==> config.mk <==
export PLATFORM = ihp-sg13g2
export DESIGN_NAME = switch_block_dbcfg_flat
export DESIGN_NICKNAME = d
export VERILOG_FILES = /design/src/rtl/switch_block_dbcfg_pkg.sv /design/src/rtl/switch_block_dbcfg_if.sv /design/src/rtl/sb_track_mux.sv /design/src/rtl/switch_block_dbcfg.sv /design/src/flat_wrapper.sv
export SDC_FILE = /design/constraint.sdc
export NUM_CORES = 1
export LEC_CHECK = 0
export BUFFER_PORTS_ARGS = -buffer_cell sg13g2_buf_2
export CAP_MARGIN = 10
export CORE_ASPECT_RATIO = 1.5
export CORE_MARGIN = 20
export CORE_UTILIZATION = 63
export DETAILED_ROUTE_END_ITERATION = 6
export PLACE_DENSITY = 0.83
export SYNTH_ARGS = -nofsm -noshare
export SYNTH_HDL_FRONTEND = slang
export SYNTH_SLANG_ARGS = --single-unit
==> constraint.sdc <==
create_clock -name clk -period 2.6 [get_ports clk]
set_input_delay 0.52 -clock clk [delete_from_list [all_inputs] [get_ports clk]]
set_output_delay 0.52 -clock clk [all_outputs]
set_load 0.01 [all_outputs]
==> src/rtl/switch_block_dbcfg_pkg.sv <==
// Shared constants for the double-buffered Wilton switch block.
// Select encodings, side ordering and index helpers used at elaboration.
package switch_block_dbcfg_pkg;

  localparam logic [1:0] SEL_STRAIGHT = 2'd0;
  localparam logic [1:0] SEL_TURN_A   = 2'd1;
  localparam logic [1:0] SEL_TURN_B   = 2'd2;
  localparam logic [1:0] SEL_CLB      = 2'd3;

  localparam int SIDE_LEFT   = 0;
  localparam int SIDE_RIGHT  = 1;
  localparam int SIDE_TOP    = 2;
  localparam int SIDE_BOTTOM = 3;

  function automatic int cfg_base(input int side, input int w);
    return side * 2 * w;
  endfunction

  function automatic int wrap(input int idx, input int w);
    return ((idx % w) + w) % w;
  endfunction

endpackage

==> src/rtl/switch_block_dbcfg_if.sv <==
// Track bundle of one switch block: incoming/outgoing tracks per side
// plus the two CLB output pins feeding the block.
interface switch_block_dbcfg_if #(
  parameter int W = 4
);

  logic [W-1:0] left_in;
  logic [W-1:0] right_in;
  logic [W-1:0] top_in;
  logic [W-1:0] bottom_in;
  logic         left_clb_in;
  logic         right_clb_in;
  logic [W-1:0] left_out;
  logic [W-1:0] right_out;
  logic [W-1:0] top_out;
  logic [W-1:0] bottom_out;

  modport master (
    output left_in, right_in, top_in, bottom_in,
    output left_clb_in, right_clb_in,
    input  left_out, right_out, top_out, bottom_out
  );

  modport slave (
    input  left_in, right_in, top_in, bottom_in,
    input  left_clb_in, right_clb_in,
    output left_out, right_out, top_out, bottom_out
  );

endinterface

==> src/rtl/sb_track_mux.sv <==
// One outgoing track: 4:1 source select driven by a 2-bit config field.
// Input order follows the select encoding (straight, turn A, turn B, CLB).
module sb_track_mux
  import switch_block_dbcfg_pkg::*;
(
  input  logic [3:0] in,
  input  logic [1:0] sel,
  output logic       out
);

  always_comb begin
    out = 1'b0;
    unique case (sel)
      SEL_STRAIGHT: out = in[0];
      SEL_TURN_A:   out = in[1];
      SEL_TURN_B:   out = in[2];
      SEL_CLB:      out = in[3];
    endcase
  end

endmodule

==> src/rtl/switch_block_dbcfg.sv <==
// W-track Wilton switch block with a scan shadow chain committed
// atomically into the active routing config; optional output registers.
module switch_block_dbcfg
  import switch_block_dbcfg_pkg::*;
#(
  parameter int CHANNEL_ONEWAY_WIDTH = 4,
  parameter int REG_OUT              = 0
) (
  input  logic clk,
  input  logic rst,
  input  logic scan_en,
  input  logic scan_in,
  output logic scan_out,
  input  logic cfg_load,
  output logic cfg_valid,
  output logic cfg_err,
  switch_block_dbcfg_if.slave sb
);

  localparam int W        = CHANNEL_ONEWAY_WIDTH;
  localparam int CFG_BITS = 8 * W;
  localparam int CW       = $clog2(CFG_BITS);
  localparam logic [CW-1:0] CNT_LAST = CW'(CFG_BITS - 1);

  logic [CFG_BITS-1:0] shadow;
  logic [CFG_BITS-1:0] active;
  logic [CW-1:0]       bit_cnt;

  // Load decisions look at pre-shift shadow and count.
  always_ff @(posedge clk) begin
    if (rst) begin
      shadow    <= '0;
      active    <= '0;
      bit_cnt   <= '0;
      cfg_valid <= 1'b0;
      cfg_err   <= 1'b0;
    end else begin
      if (scan_en) begin
        shadow  <= {scan_in, shadow[CFG_BITS-1:1]};
        bit_cnt <= (bit_cnt == CNT_LAST) ? '0 : bit_cnt + CW'(1);
      end
      if (cfg_load) begin
        if (bit_cnt == '0) begin
          active    <= shadow;
          cfg_valid <= 1'b1;
        end else begin
          cfg_err <= 1'b1;
        end
      end
    end
  end

  assign scan_out = shadow[0];

  logic [W-1:0] rt_l;
  logic [W-1:0] rt_r;
  logic [W-1:0] rt_t;
  logic [W-1:0] rt_b;

  for (genvar i = 0; i < W; i++) begin : g_trk
    localparam int NX = wrap(i + 1, W);
    localparam int PV = wrap(i - 1, W);
    localparam int MR = wrap(W - 2 - i, W);
    localparam int SL = cfg_base(SIDE_LEFT, W) + 2 * i;
    localparam int SR = cfg_base(SIDE_RIGHT, W) + 2 * i;
    localparam int ST = cfg_base(SIDE_TOP, W) + 2 * i;
    localparam int SB = cfg_base(SIDE_BOTTOM, W) + 2 * i;

    logic clb_l;
    logic clb_r;

    // Only the outermost track of each side can reach a CLB pin.
    assign clb_l = (i == W - 1) ? sb.left_clb_in : 1'b0;
    assign clb_r = (i == W - 1) ? sb.right_clb_in : 1'b0;

    sb_track_mux u_l (
      .in ({clb_l, sb.bottom_in[MR], sb.top_in[NX], sb.right_in[i]}),
      .sel(active[SL +: 2]),
      .out(rt_l[i])
    );

    sb_track_mux u_r (
      .in ({clb_r, sb.bottom_in[PV], sb.top_in[MR], sb.left_in[i]}),
      .sel(active[SR +: 2]),
      .out(rt_r[i])
    );

    sb_track_mux u_t (
      .in ({1'b0, sb.right_in[MR], sb.left_in[PV], sb.bottom_in[i]}),
      .sel(active[ST +: 2]),
      .out(rt_t[i])
    );

    sb_track_mux u_b (
      .in ({1'b0, sb.right_in[NX], sb.left_in[MR], sb.top_in[i]}),
      .sel(active[SB +: 2]),
      .out(rt_b[i])
    );
  end

  logic [4*W-1:0] gated;

  assign gated = cfg_valid ? {rt_b, rt_t, rt_r, rt_l} : '0;

  if (REG_OUT != 0) begin : g_reg
    logic [4*W-1:0] oreg;

    always_ff @(posedge clk) begin
      if (rst) oreg <= '0;
      else     oreg <= gated;
    end

    assign {sb.bottom_out, sb.top_out, sb.right_out, sb.left_out} = oreg;
  end else begin : g_comb
    assign {sb.bottom_out, sb.top_out, sb.right_out, sb.left_out} = gated;
  end

endmodule

==> src/flat_wrapper.sv <==
// flat-port wrapper written by rule: the top's interface ports become plain ports
module switch_block_dbcfg_flat import switch_block_dbcfg_pkg::*;
#(
  parameter int CHANNEL_ONEWAY_WIDTH = 4,
  parameter int REG_OUT              = 0
)
  (clk, rst, scan_en, scan_in, scan_out, cfg_load, cfg_valid, cfg_err, sb_left_in, sb_right_in, sb_top_in, sb_bottom_in, sb_left_clb_in, sb_right_clb_in, sb_left_out, sb_right_out, sb_top_out, sb_bottom_out);
  switch_block_dbcfg_if #(.W((4))) sb_i ();
  input  logic clk;
  input  logic rst;
  input  logic scan_en;
  input  logic scan_in;
  output logic scan_out;
  input  logic cfg_load;
  output logic cfg_valid;
  output logic cfg_err;
  input wire logic [$bits(sb_i.left_in)-1:0] sb_left_in;
  input wire logic [$bits(sb_i.right_in)-1:0] sb_right_in;
  input wire logic [$bits(sb_i.top_in)-1:0] sb_top_in;
  input wire logic [$bits(sb_i.bottom_in)-1:0] sb_bottom_in;
  input wire logic [$bits(sb_i.left_clb_in)-1:0] sb_left_clb_in;
  input wire logic [$bits(sb_i.right_clb_in)-1:0] sb_right_clb_in;
  output wire logic [$bits(sb_i.left_out)-1:0] sb_left_out;
  output wire logic [$bits(sb_i.right_out)-1:0] sb_right_out;
  output wire logic [$bits(sb_i.top_out)-1:0] sb_top_out;
  output wire logic [$bits(sb_i.bottom_out)-1:0] sb_bottom_out;
  assign sb_i.left_in = sb_left_in;
  assign sb_i.right_in = sb_right_in;
  assign sb_i.top_in = sb_top_in;
  assign sb_i.bottom_in = sb_bottom_in;
  assign sb_i.left_clb_in = sb_left_clb_in;
  assign sb_i.right_clb_in = sb_right_clb_in;
  assign sb_left_out = sb_i.left_out;
  assign sb_right_out = sb_i.right_out;
  assign sb_top_out = sb_i.top_out;
  assign sb_bottom_out = sb_i.bottom_out;
  switch_block_dbcfg #(.CHANNEL_ONEWAY_WIDTH(CHANNEL_ONEWAY_WIDTH), .REG_OUT(REG_OUT)) u_core (.clk(clk), .rst(rst), .scan_en(scan_en), .scan_in(scan_in), .scan_out(scan_out), .cfg_load(cfg_load), .cfg_valid(cfg_valid), .cfg_err(cfg_err), .sb(sb_i));
endmodule
Yosys cells after proc, flatten, opt, wreduce, memory -nomap -nowiden
Index checks and enable logic that the tools add are counted.
{"block": "totals", "regBits": 71, "latchBits": 0, "mem_bits_rw": 0, "romBits": 0, "word_cells": 93, "n_memories": 0}
{"block": "op_classes", "n_addsub": 1, "mul": 0, "div_mod_pow": 0, "order_cmp": 0, "eq_ne": 49, "shifts": 0, "n_mux": 18, "n_bitwise": 1, "n_reduce_logical": 19}
{"operator": "$eq 2x2->1 const B", "n": 32}
{"operator": "$pmux 1 s4", "n": 16}
{"operator": "$eq 2x1->1 const B", "n": 16}
{"operator": "$logic_not 2->1", "n": 16}
{"operator": "$mux 16", "n": 1}
{"operator": "$add 5x1->5 const B", "n": 1}
{"operator": "$eq 5x5->1 const B", "n": 1}
{"operator": "$logic_not 5->1", "n": 1}
{"operator": "$mux 5", "n": 1}
{"operator": "$reduce_and 2->1", "n": 2}
{"operator": "$not 1->1", "n": 1}

Depth between registers and ports, before layout
Gate-level depths: netlist of the first run.
{"block": "depth", "ltp_word": 3, "mapped_depth": 5, "depth_no_buf": 3}

Modules after synthesis
Synthesis of the first run repeated with hierarchy kept, for this count alone.
{"block": "unflattened", "hier_cells": 345, "area_unflattened_um2": 6680.6}
{"module": "switch_block_dbcfg", "instances": 1, "cells_each": 329, "area_each_um2": 6071.0, "seq_area_each_um2": 3478.2}
{"module": "sb_track_mux", "instances": 16, "cells_each": 1, "area_each_um2": 38.1, "seq_area_each_um2": 0.0}

Worst setup path before layout of the first run
No wires, ideal clock.
{"block": "synth_path", "path_type": "input-to-output", "from": "input sb_left_clb_in", "to": "output sb_left_out[3]", "t_arrival_ps": 782, "path_slack_ps": 1298, "path_stages": 2, "path_cell_list": "mux4_1 -> and2_1"}
{"block": "synth_via", "elab_chain_len": 2}
{"element": "start: declaration", "line": "flat_wrapper.sv:21", "text": "input wire logic [$bits(sb_i.left_clb_in)-1:0] sb_left_clb_in;"}
{"element": "$pmux 1 s4", "line": "sb_track_mux.sv:13", "text": "unique case (sel)"}
{"element": "$mux 16", "line": "switch_block_dbcfg.sv:103", "text": "assign gated = cfg_valid ? {rt_b, rt_t, rt_r, rt_l} : '0;"}
{"element": "end: declaration", "line": "flat_wrapper.sv:23", "text": "output wire logic [$bits(sb_i.left_out)-1:0] sb_left_out;"}
Every way passes these cells.

Final worst setup path of the first run
{"block": "layout_path", "from": "register u_core.cfg_valid", "to": "output sb_right_out[1]"}
{"block": "layout_via", "elab_chain_len": 1}
{"element": "start: declaration", "line": "switch_block_dbcfg.sv:15", "text": "output logic cfg_valid,"}
{"element": "start signal: assignment", "line": "switch_block_dbcfg.sv:35", "text": "cfg_valid <= 1'b0;"}
{"element": "start signal: assignment", "line": "switch_block_dbcfg.sv:45", "text": "cfg_valid <= 1'b1;"}
{"element": "$mux 16", "line": "switch_block_dbcfg.sv:103"}
{"element": "end: declaration", "line": "flat_wrapper.sv:24", "text": "output wire logic [$bits(sb_i.right_out)-1:0] sb_right_out;"}
Every way passes these cells.

==> impl_metrics.csv, run 1 <==
group,metric,value,unit
setup_path,crit_buf_inv,3,
clock_network,worst_setup_hold_path_clk_slew,0.03,ns
clock_network,post_cts_hold_buffer_count,0,
setup_path,crit_path_max_incr_delay,0.22,ns
power_and_ir_drop,power_density,302,mW/mm^2
final_layout,layout.nets,547,
place,placedCellCount,505,
grt,grt_start_max_net_pins,17,
timing,clock-skew-final,0.00309,ns
floorplan,die_w,124,um
routing,totalWireLength,11400,um
yosys,netlist.top_cell.by_area,"dfrbpq_1",
timing,fin_tns_setup,0,ns
clock_network,tritoncts,"done",
grt,vias_in_the_first_global_route,2807,
yosys,synth-warning-count,1,
place,gp_congestion,0.563,
setup_path,timing.critical_path.required,2.08,ns
timing,drv_fanout,1,
timing,hold_viol,0,
routing,dr_total_vias,2833,
final_layout,final_instance_count_without_filler_cells,531,
setup_path,path_cells,"inv_1 > buf_1 > nor2_1 > buf_2",
timing,maximum_clock_frequency,0.616,GHz
clock_network,postCtsResizedCells,0,
power_and_ir_drop,irDropWorstVdd,2360,uV
grt,global_route.usage.total,0.0783,
place,place.port_buffers,41,
yosys,yosysUniqueCellTypes,23,
timing,setup_viol,0,
timing,final.period_utilization,0.625,
floorplan,die_y,166,um
yosys,synth_flop_cell,"dfrbpq_1",
timing,timing_worst_slew_pin_value,0.241,ns
setup_path,crit_arrival,1.10,ns
setup_path,setup.worst_path.class,"flip-flop to primary output",
timing,fin_crit,1.62,ns
run_status,outcome,"complete, but fails checks",
routing,drt_first_pass_iters,4,
yosys,synthCells,385,
grt,global_route_wire_length_before_repair,18000,um
clock_network,count_of_buffers_added_by_post_cts_timing_repair_for_setup,0,
yosys,synth-seq-cells,71,
setup_path,worst_setup_path_start_kind,"flip-flop",
setup_path,end_kind,"primary output",
routing,antenna_violating_nets_post_route,0,
min_path,hold_wc_path_type,"flip-flop to flip-flop",
final_layout,number_of_antenna_diodes,0,
clock_network,cts-buffers-inserted,17,
setup_path,critical_path_peak_fanout,8,
final_layout,drive_above_1_share,0.111,
clock_network,later_pin_clock_latency_in_the_skew_report,0.33,ns
routing,wire_per_inst,21.4,um
floorplan,die_area,0.0206,mm^2
timing,rel_slew_slack,0.904,
final_layout,post-route-util,0.794,
clock_network,htree_levels,4,
yosys,post_synth.cell_area_avg,17.4,um^2
routing,drt-initial-drc-count,134,
floorplan,tapCellCount,0,
yosys,part_of_the_yosys_area_used_for_sequential_elements,0.520,
setup_path,crit_path_top_delay_cell,"buf_1",
routing,route.detailed.vias_per_inst,5.34,
floorplan,start_util,0.662,
grt,number_of_antenna_violations_at_the_first_check_in_global_routing,0,
clock_network,cts.path.max_buffers,2,
floorplan,core_region_area,0.0101,mm^2
clock_network,tritoncts_num_sinks,71,
grt,grt_overflow,0,
yosys,yosys-top-cells-area,"dfrbpq_1, mux2_1, nor2b_1",
place,dp_hpwl,8690,um
timing,drv_slew,0,
yosys,post_synth_instance_area,0.00669,mm^2
timing,grt_setup_unrepaired,"false",
final_layout,final.fill_count,423,
yosys,synth_top_area_frac,0.520,
final_layout,area_growth_from_synthesis_to_final_layout,20.0,%
setup_path,largest_delay_share_family_worst_path,"buffers and inverters",
run_status,violations,"fanout limit",
routing,drc_violations_left,0,
floorplan,design.portCount,42,
clock_network,cts-root-buf,"buf_4",
power_and_ir_drop,cellLeakagePower,0.172,uW
job,timing.max_cap.violations,0,
floorplan,placementRows,32,
## logic make-up after synthesis
group                  Yosys count  synth area share
multiplexers                    48             0.136
other                            1           0.00108
buffers and inverters           40            0.0464
XOR/XNOR                         4           0.00868
AO/OA/AOI/OAI                   51            0.0729
AND/OR/NAND/NOR                170             0.215
flip-flops                      71             0.520
## state kept, by name, indices dropped and copies added (netlist names)
name / flops
u_core.cfg_err: 1
u_core.cfg_valid: 1
u_core.active: 32
u_core.bit_cnt: 5
u_core.shadow: 32
## path summary, 6_finish.rpt
path / start / endpoint / slack [ns] / depth (start not counted)
max: u_core.cfg_valid / sb_right_out[1] / 0.98 / 4
min: u_core.shadow[0] / u_core.shadow[0] / 0.31 / 2
max reg2reg: u_core.bit_cnt[0] / u_core.active[19] / 1.21 / 5
min reg2reg: u_core.shadow[0] / u_core.shadow[0] / 0.31 / 2
## cells in the mapped netlist, types with 2 or more instances
| cell type | number |
|---|---|
| nand2b_1 | 33 |
| dfrbpq_1 | 71 |
| a21oi_1 | 34 |
| nor2_1 | 32 |
| inv_1 | 17 |
| xor2_1 | 2 |
| mux2_1 | 46 |
| a22oi_1 | 14 |
| mux4_1 | 2 |
| xnor2_1 | 2 |
| and2_1 | 2 |
| buf_8 | 3 |
| buf_1 | 19 |
| nor2b_1 | 65 |
| o21ai_1 | 3 |
| nand2_1 | 33 |
## metal layers
metal / vias up / GRT usage / wire length (um)
Metal5: - / 0 / 0
Metal4: 0 / 0 / 541
Metal3: 78 / 0.113 / 4700
Metal2: 1218 / 0.212 / 6120
Metal1: 1537 / - / -
## layout make-up
cell class	instances	area [um^2]	area share
tie	71	515	0.0642
sequential	71	3480	0.433
clock buffer	17	392	0.0488
clock inverter	9	49.0	0.00610
timing repair buffer	73	604	0.0753
multi-input combinational	273	2890	0.361
inverter	17	92.5	0.0115
## metrics by stage
step / cell area, um^2 / hold slack (ns) / worst slack, ns / total power [uW]
after floorplan: 7200 / 0.285 / 1.30 / 1620
after global placement: 7580 / 0.280 / 1.06 / 1660
after detailed placement: 7580 / 0.308 / 1.03 / 1660
after CTS: 8030 / 0.318 / 0.975 / 2440
after global routing: 8030 / 0.333 / 0.886 / 2500
final: 8030 / 0.313 / 0.975 / 2430
## tightest hold or removal path: cells and delay by family (launching register included)
kind            cells  cell delay (ns)
flops               1             0.18
simple gates        1             0.04
compound gates      1             0.05
## cell usage in the layout (no fill, tap or decap), drive strengths merged, types with 3 or more instances in the layout
master  netlist  final
tiehi         1     71
nand2        33     33
buf          23     90
nor2         33     33
o21ai         3      3
a22oi        14     14
a21oi        34     34
nand2b       33     33
nor2b        65     65
dfrbpq       71     71
mux2         46     46
inv          17     26
## where the power goes
group | internal (uW) | total [uW] | switching [uW]
clock | 473 | 775 | 302
sequential | 1490 | 1490 | 5.13
combinational | 74.7 | 159 | 84.1
No activity file was read; power rests on OpenSTA's default activity.
==> run 2, diff against run 1 <==
--- a/config.mk
+++ b/config.mk
@@ -9,9 +9,9 @@
 export CAP_MARGIN = 10
 export CORE_ASPECT_RATIO = 1.5
 export CORE_MARGIN = 20
-export CORE_UTILIZATION = 63
+export CORE_UTILIZATION = 58
 export DETAILED_ROUTE_END_ITERATION = 6
-export PLACE_DENSITY = 0.83
+export PLACE_DENSITY = 0.77
 export SYNTH_ARGS = -nofsm -noshare
 export SYNTH_HDL_FRONTEND = slang
 export SYNTH_SLANG_ARGS = --single-unit
==> constraint.sdc (replaced) <==
create_clock -name clk -period 1.7 [get_ports clk]
set_input_delay 0.34 -clock clk [delete_from_list [all_inputs] [get_ports clk]]
set_output_delay 0.34 -clock clk [all_outputs]
set_load 0.01 [all_outputs]
==> run 2 against run 1 <==
  * The run still ends with fanout limit unresolved
  * Design area increased by 0.61%
  * Hold slack lost 0.16 ns
  * Clock power grew 51%
  * Critical path type unchanged
  * Largest cell class unchanged
  * First-iteration DRC count is 28% lower
  * Clock skew is essentially flat
  * Setup slack worse by 0.70 ns
  * Flip-flop and latch count unchanged
  * Global-route usage shrank 0.40 points
  * Total power up 53%
  * Wire length decreased by 2.1%
  * Critical path depth did not move
==> impl_metrics.csv, run 2 (same netlist as run 1, synthesis figures left out) <==
group,metric,value,unit
place,place.port_buffers,41,
setup_path,rr_endpoint,"u_core.active[18]",
floorplan,die_w,128,um
final_layout,final_instance_count_without_filler_cells,536,
min_path,hold_wc_path_type,"primary input to flip-flop",
timing,timing_worst_slew_pin_value,0.210,ns
floorplan,die_area,0.0219,mm^2
power_and_ir_drop,power_density,458,mW/mm^2
final_layout,area_growth_from_synthesis_to_final_layout,20.7,%
place,dp_hpwl,9060,um
routing,drc_violations_left,0,
timing,drv_fanout,1,
final_layout,commonest_non_fill_non_tap_cells_in_the_layout,"dfrbpq_1, tiehi, nor2b_1",
routing,antenna_violating_nets_post_route,0,
floorplan,placementRows,34,
clock_network,tritoncts_num_sinks,71,
setup_path,setup.worst_path.class,"flip-flop to primary output",
final_layout,drive_above_1_share,0.118,
min_path,holdCritStartpoint,"rst",
place,postPlaceCellArea,0.00763,mm^2
floorplan,design.portCount,42,
clock_network,count_of_buffers_added_by_post_cts_timing_repair_for_setup,0,
grt,global_route.usage.total,0.0743,
timing,maximum_clock_frequency,0.702,GHz
run_status,outcome,"complete, but fails checks",
timing,hold_viol,0,
grt,globalRoute.busiestLayer,"Metal2",
final_layout,number_of_antenna_diodes,0,
setup_path,worst_setup_path_start_kind,"flip-flop",
power_and_ir_drop,netSwitchingPower,583,uW
grt,grt_overflow,0,
run_status,violations,"fanout limit",
power_and_ir_drop,irDropWorstVdd,17000,uV
grt,number_of_antenna_violations_at_the_first_check_in_global_routing,0,
floorplan,start_util,0.596,
setup_path,setup_slack_reg_to_reg,0.48,ns
floorplan,core_region_area,0.0112,mm^2
power_and_ir_drop,power.sequential.fraction,0.617,
grt,vias_in_the_first_global_route,2912,
power_and_ir_drop,switching_share,0.157,
routing,drt_first_pass_iters,5,
setup_path,critical_path.startpoint,"u_core.cfg_valid",
final_layout,largest_registers,"u_core.active x32, u_core.shadow x32, u_core.bit_cnt x5",
floorplan,tapCellCount,0,
clock_network,worst_setup_hold_path_clk_slew,0.03,ns
place,placedCellCount,510,
setup_path,rr_worst_depth,5,
clock_network,post_cts_hold_buffer_count,0,
place,gp_congestion,0.480,
clock_network,later_pin_clock_latency_in_the_skew_report,0.33,ns
power_and_ir_drop,power,3700,uW
clock_network,tritoncts,"done",
grt,groute.layer.metal4.usage,0,
power_and_ir_drop,power.clock.fraction,0.316,
floorplan,die_y,172,um
timing,clock-skew-final,0.00354,ns
final_layout,post-route-util,0.719,
timing,final.period_utilization,0.838,
clock_network,htree_levels,4,
clock_network,postCtsResizedCells,0,
timing,rel_slew_slack,0.916,
power_and_ir_drop,share_comb_of_total_power,0.067,
min_path,timing.hold.worst_path_depth,2,
grt,grt_util_metal2,0.203,
power_and_ir_drop,cellLeakagePower,0.234,uW
timing,fin_tns_setup,0,ns
setup_path,reg_to_reg_critical_path_startpoint,"u_core.bit_cnt[0]",
setup_path,end_kind,"primary output",
routing,dr_total_vias,2785,
timing,fin_crit,1.43,ns
timing,drv_slew,0,
min_path,min_delay_worst_endpoint,"u_core.shadow[19]",
timing,setup_viol,0,
timing,grt_setup_unrepaired,"false",
grt,gr-usage-metal3,0.106,
routing,drt-initial-drc-count,96,
grt,global_route_wire_length_before_repair,17900,um
final_layout,layout.nets,552,
routing,wire_per_inst,20.8,um
routing,route.detailed.vias_per_inst,5.20,
clock_network,cts-root-buf,"buf_4",
routing,totalWireLength,11100,um
setup_path,crit_arrival,1.09,ns
clock_network,cts-buffers-inserted,17,
setup_path,timing.critical_path.required,1.36,ns
clock_network,cts.path.max_buffers,2,
power_and_ir_drop,internal_power,3120,uW
job,timing.max_cap.violations,0,
final_layout,final_cell_area,0.00807,mm^2
setup_path,critical_path_peak_fanout,8,
grt,grt_start_max_net_pins,17,
[run 2: changes by cell type in the layout (fill, tap and decap cells not counted), sizes merged]
| cell | before | now |
|---|---|---|
| buf | 90 | 95 |
[run 2: metal layers]
layer | share of wire | routed length [um] | vias to the layer above
Metal5 | 0 | 0 | -
Metal4 | 0.037 | 412 | 0
Metal3 | 0.41 | 4570 | 51
Metal2 | 0.55 | 6150 | 1186
Metal1 | - | - | 1548
[run 2: worst max path at each step]
| stage | slack, ns | to | depth (start not counted) |
|---|---|---|---|
| 2_1_floorplan | 0.68 | u_core.cfg_err | 5 |
| 3_3_place_gp | 0.47 | u_core.active[12] | 6 |
| 3_5_place_dp | 0.46 | u_core.active[13] | 6 |
| 4_1_cts | 0.28 | sb_top_out[0] | 4 |
| 5_1_grt | 0.19 | sb_right_out[0] | 4 |
| 6_report | 0.27 | sb_right_out[0] | 4 |
[run 2: final cells by class]
class                           count  area, um^2
Clock buffer                       17         392
Clock inverter                      9        49.0
Fill cell                         543        3150
Inverter                           17        92.5
Multi-Input combinational cell    273        2890
Sequential cell                    71        3480
Tie cell                           71         515
Timing Repair Buffer               78         653
[run 2: power by group through the flow]
| stage | registers (uW) | clock network (uW) | logic [uW] |
|---|---|---|---|
| final | 2280 | 1170 | 250 |
| after global routing | 2280 | 1270 | 273 |
| after CTS | 2280 | 1190 | 248 |
| after detailed placement | 2310 | 0 | 247 |
| after global placement | 2300 | 0 | 244 |
| after floorplan | 2300 | 0 | 175 |
[run 2: stage by stage]
step,worst slack [ns],hold WS [ns]
2_1_floorplan,0.679,0.285
3_3_place_gp,0.474,0.282
3_5_place_dp,0.457,0.286
4_1_cts,0.282,0.151
5_1_grt,0.195,0.143
6_report,0.275,0.158
[run 2: worst max-delay path: stages, from the launching register on]
cell	delay, ns
dfrbpq_1	0.20
inv_1	0.17
buf_1	0.21
nor2_1	0.08
buf_2	0.10
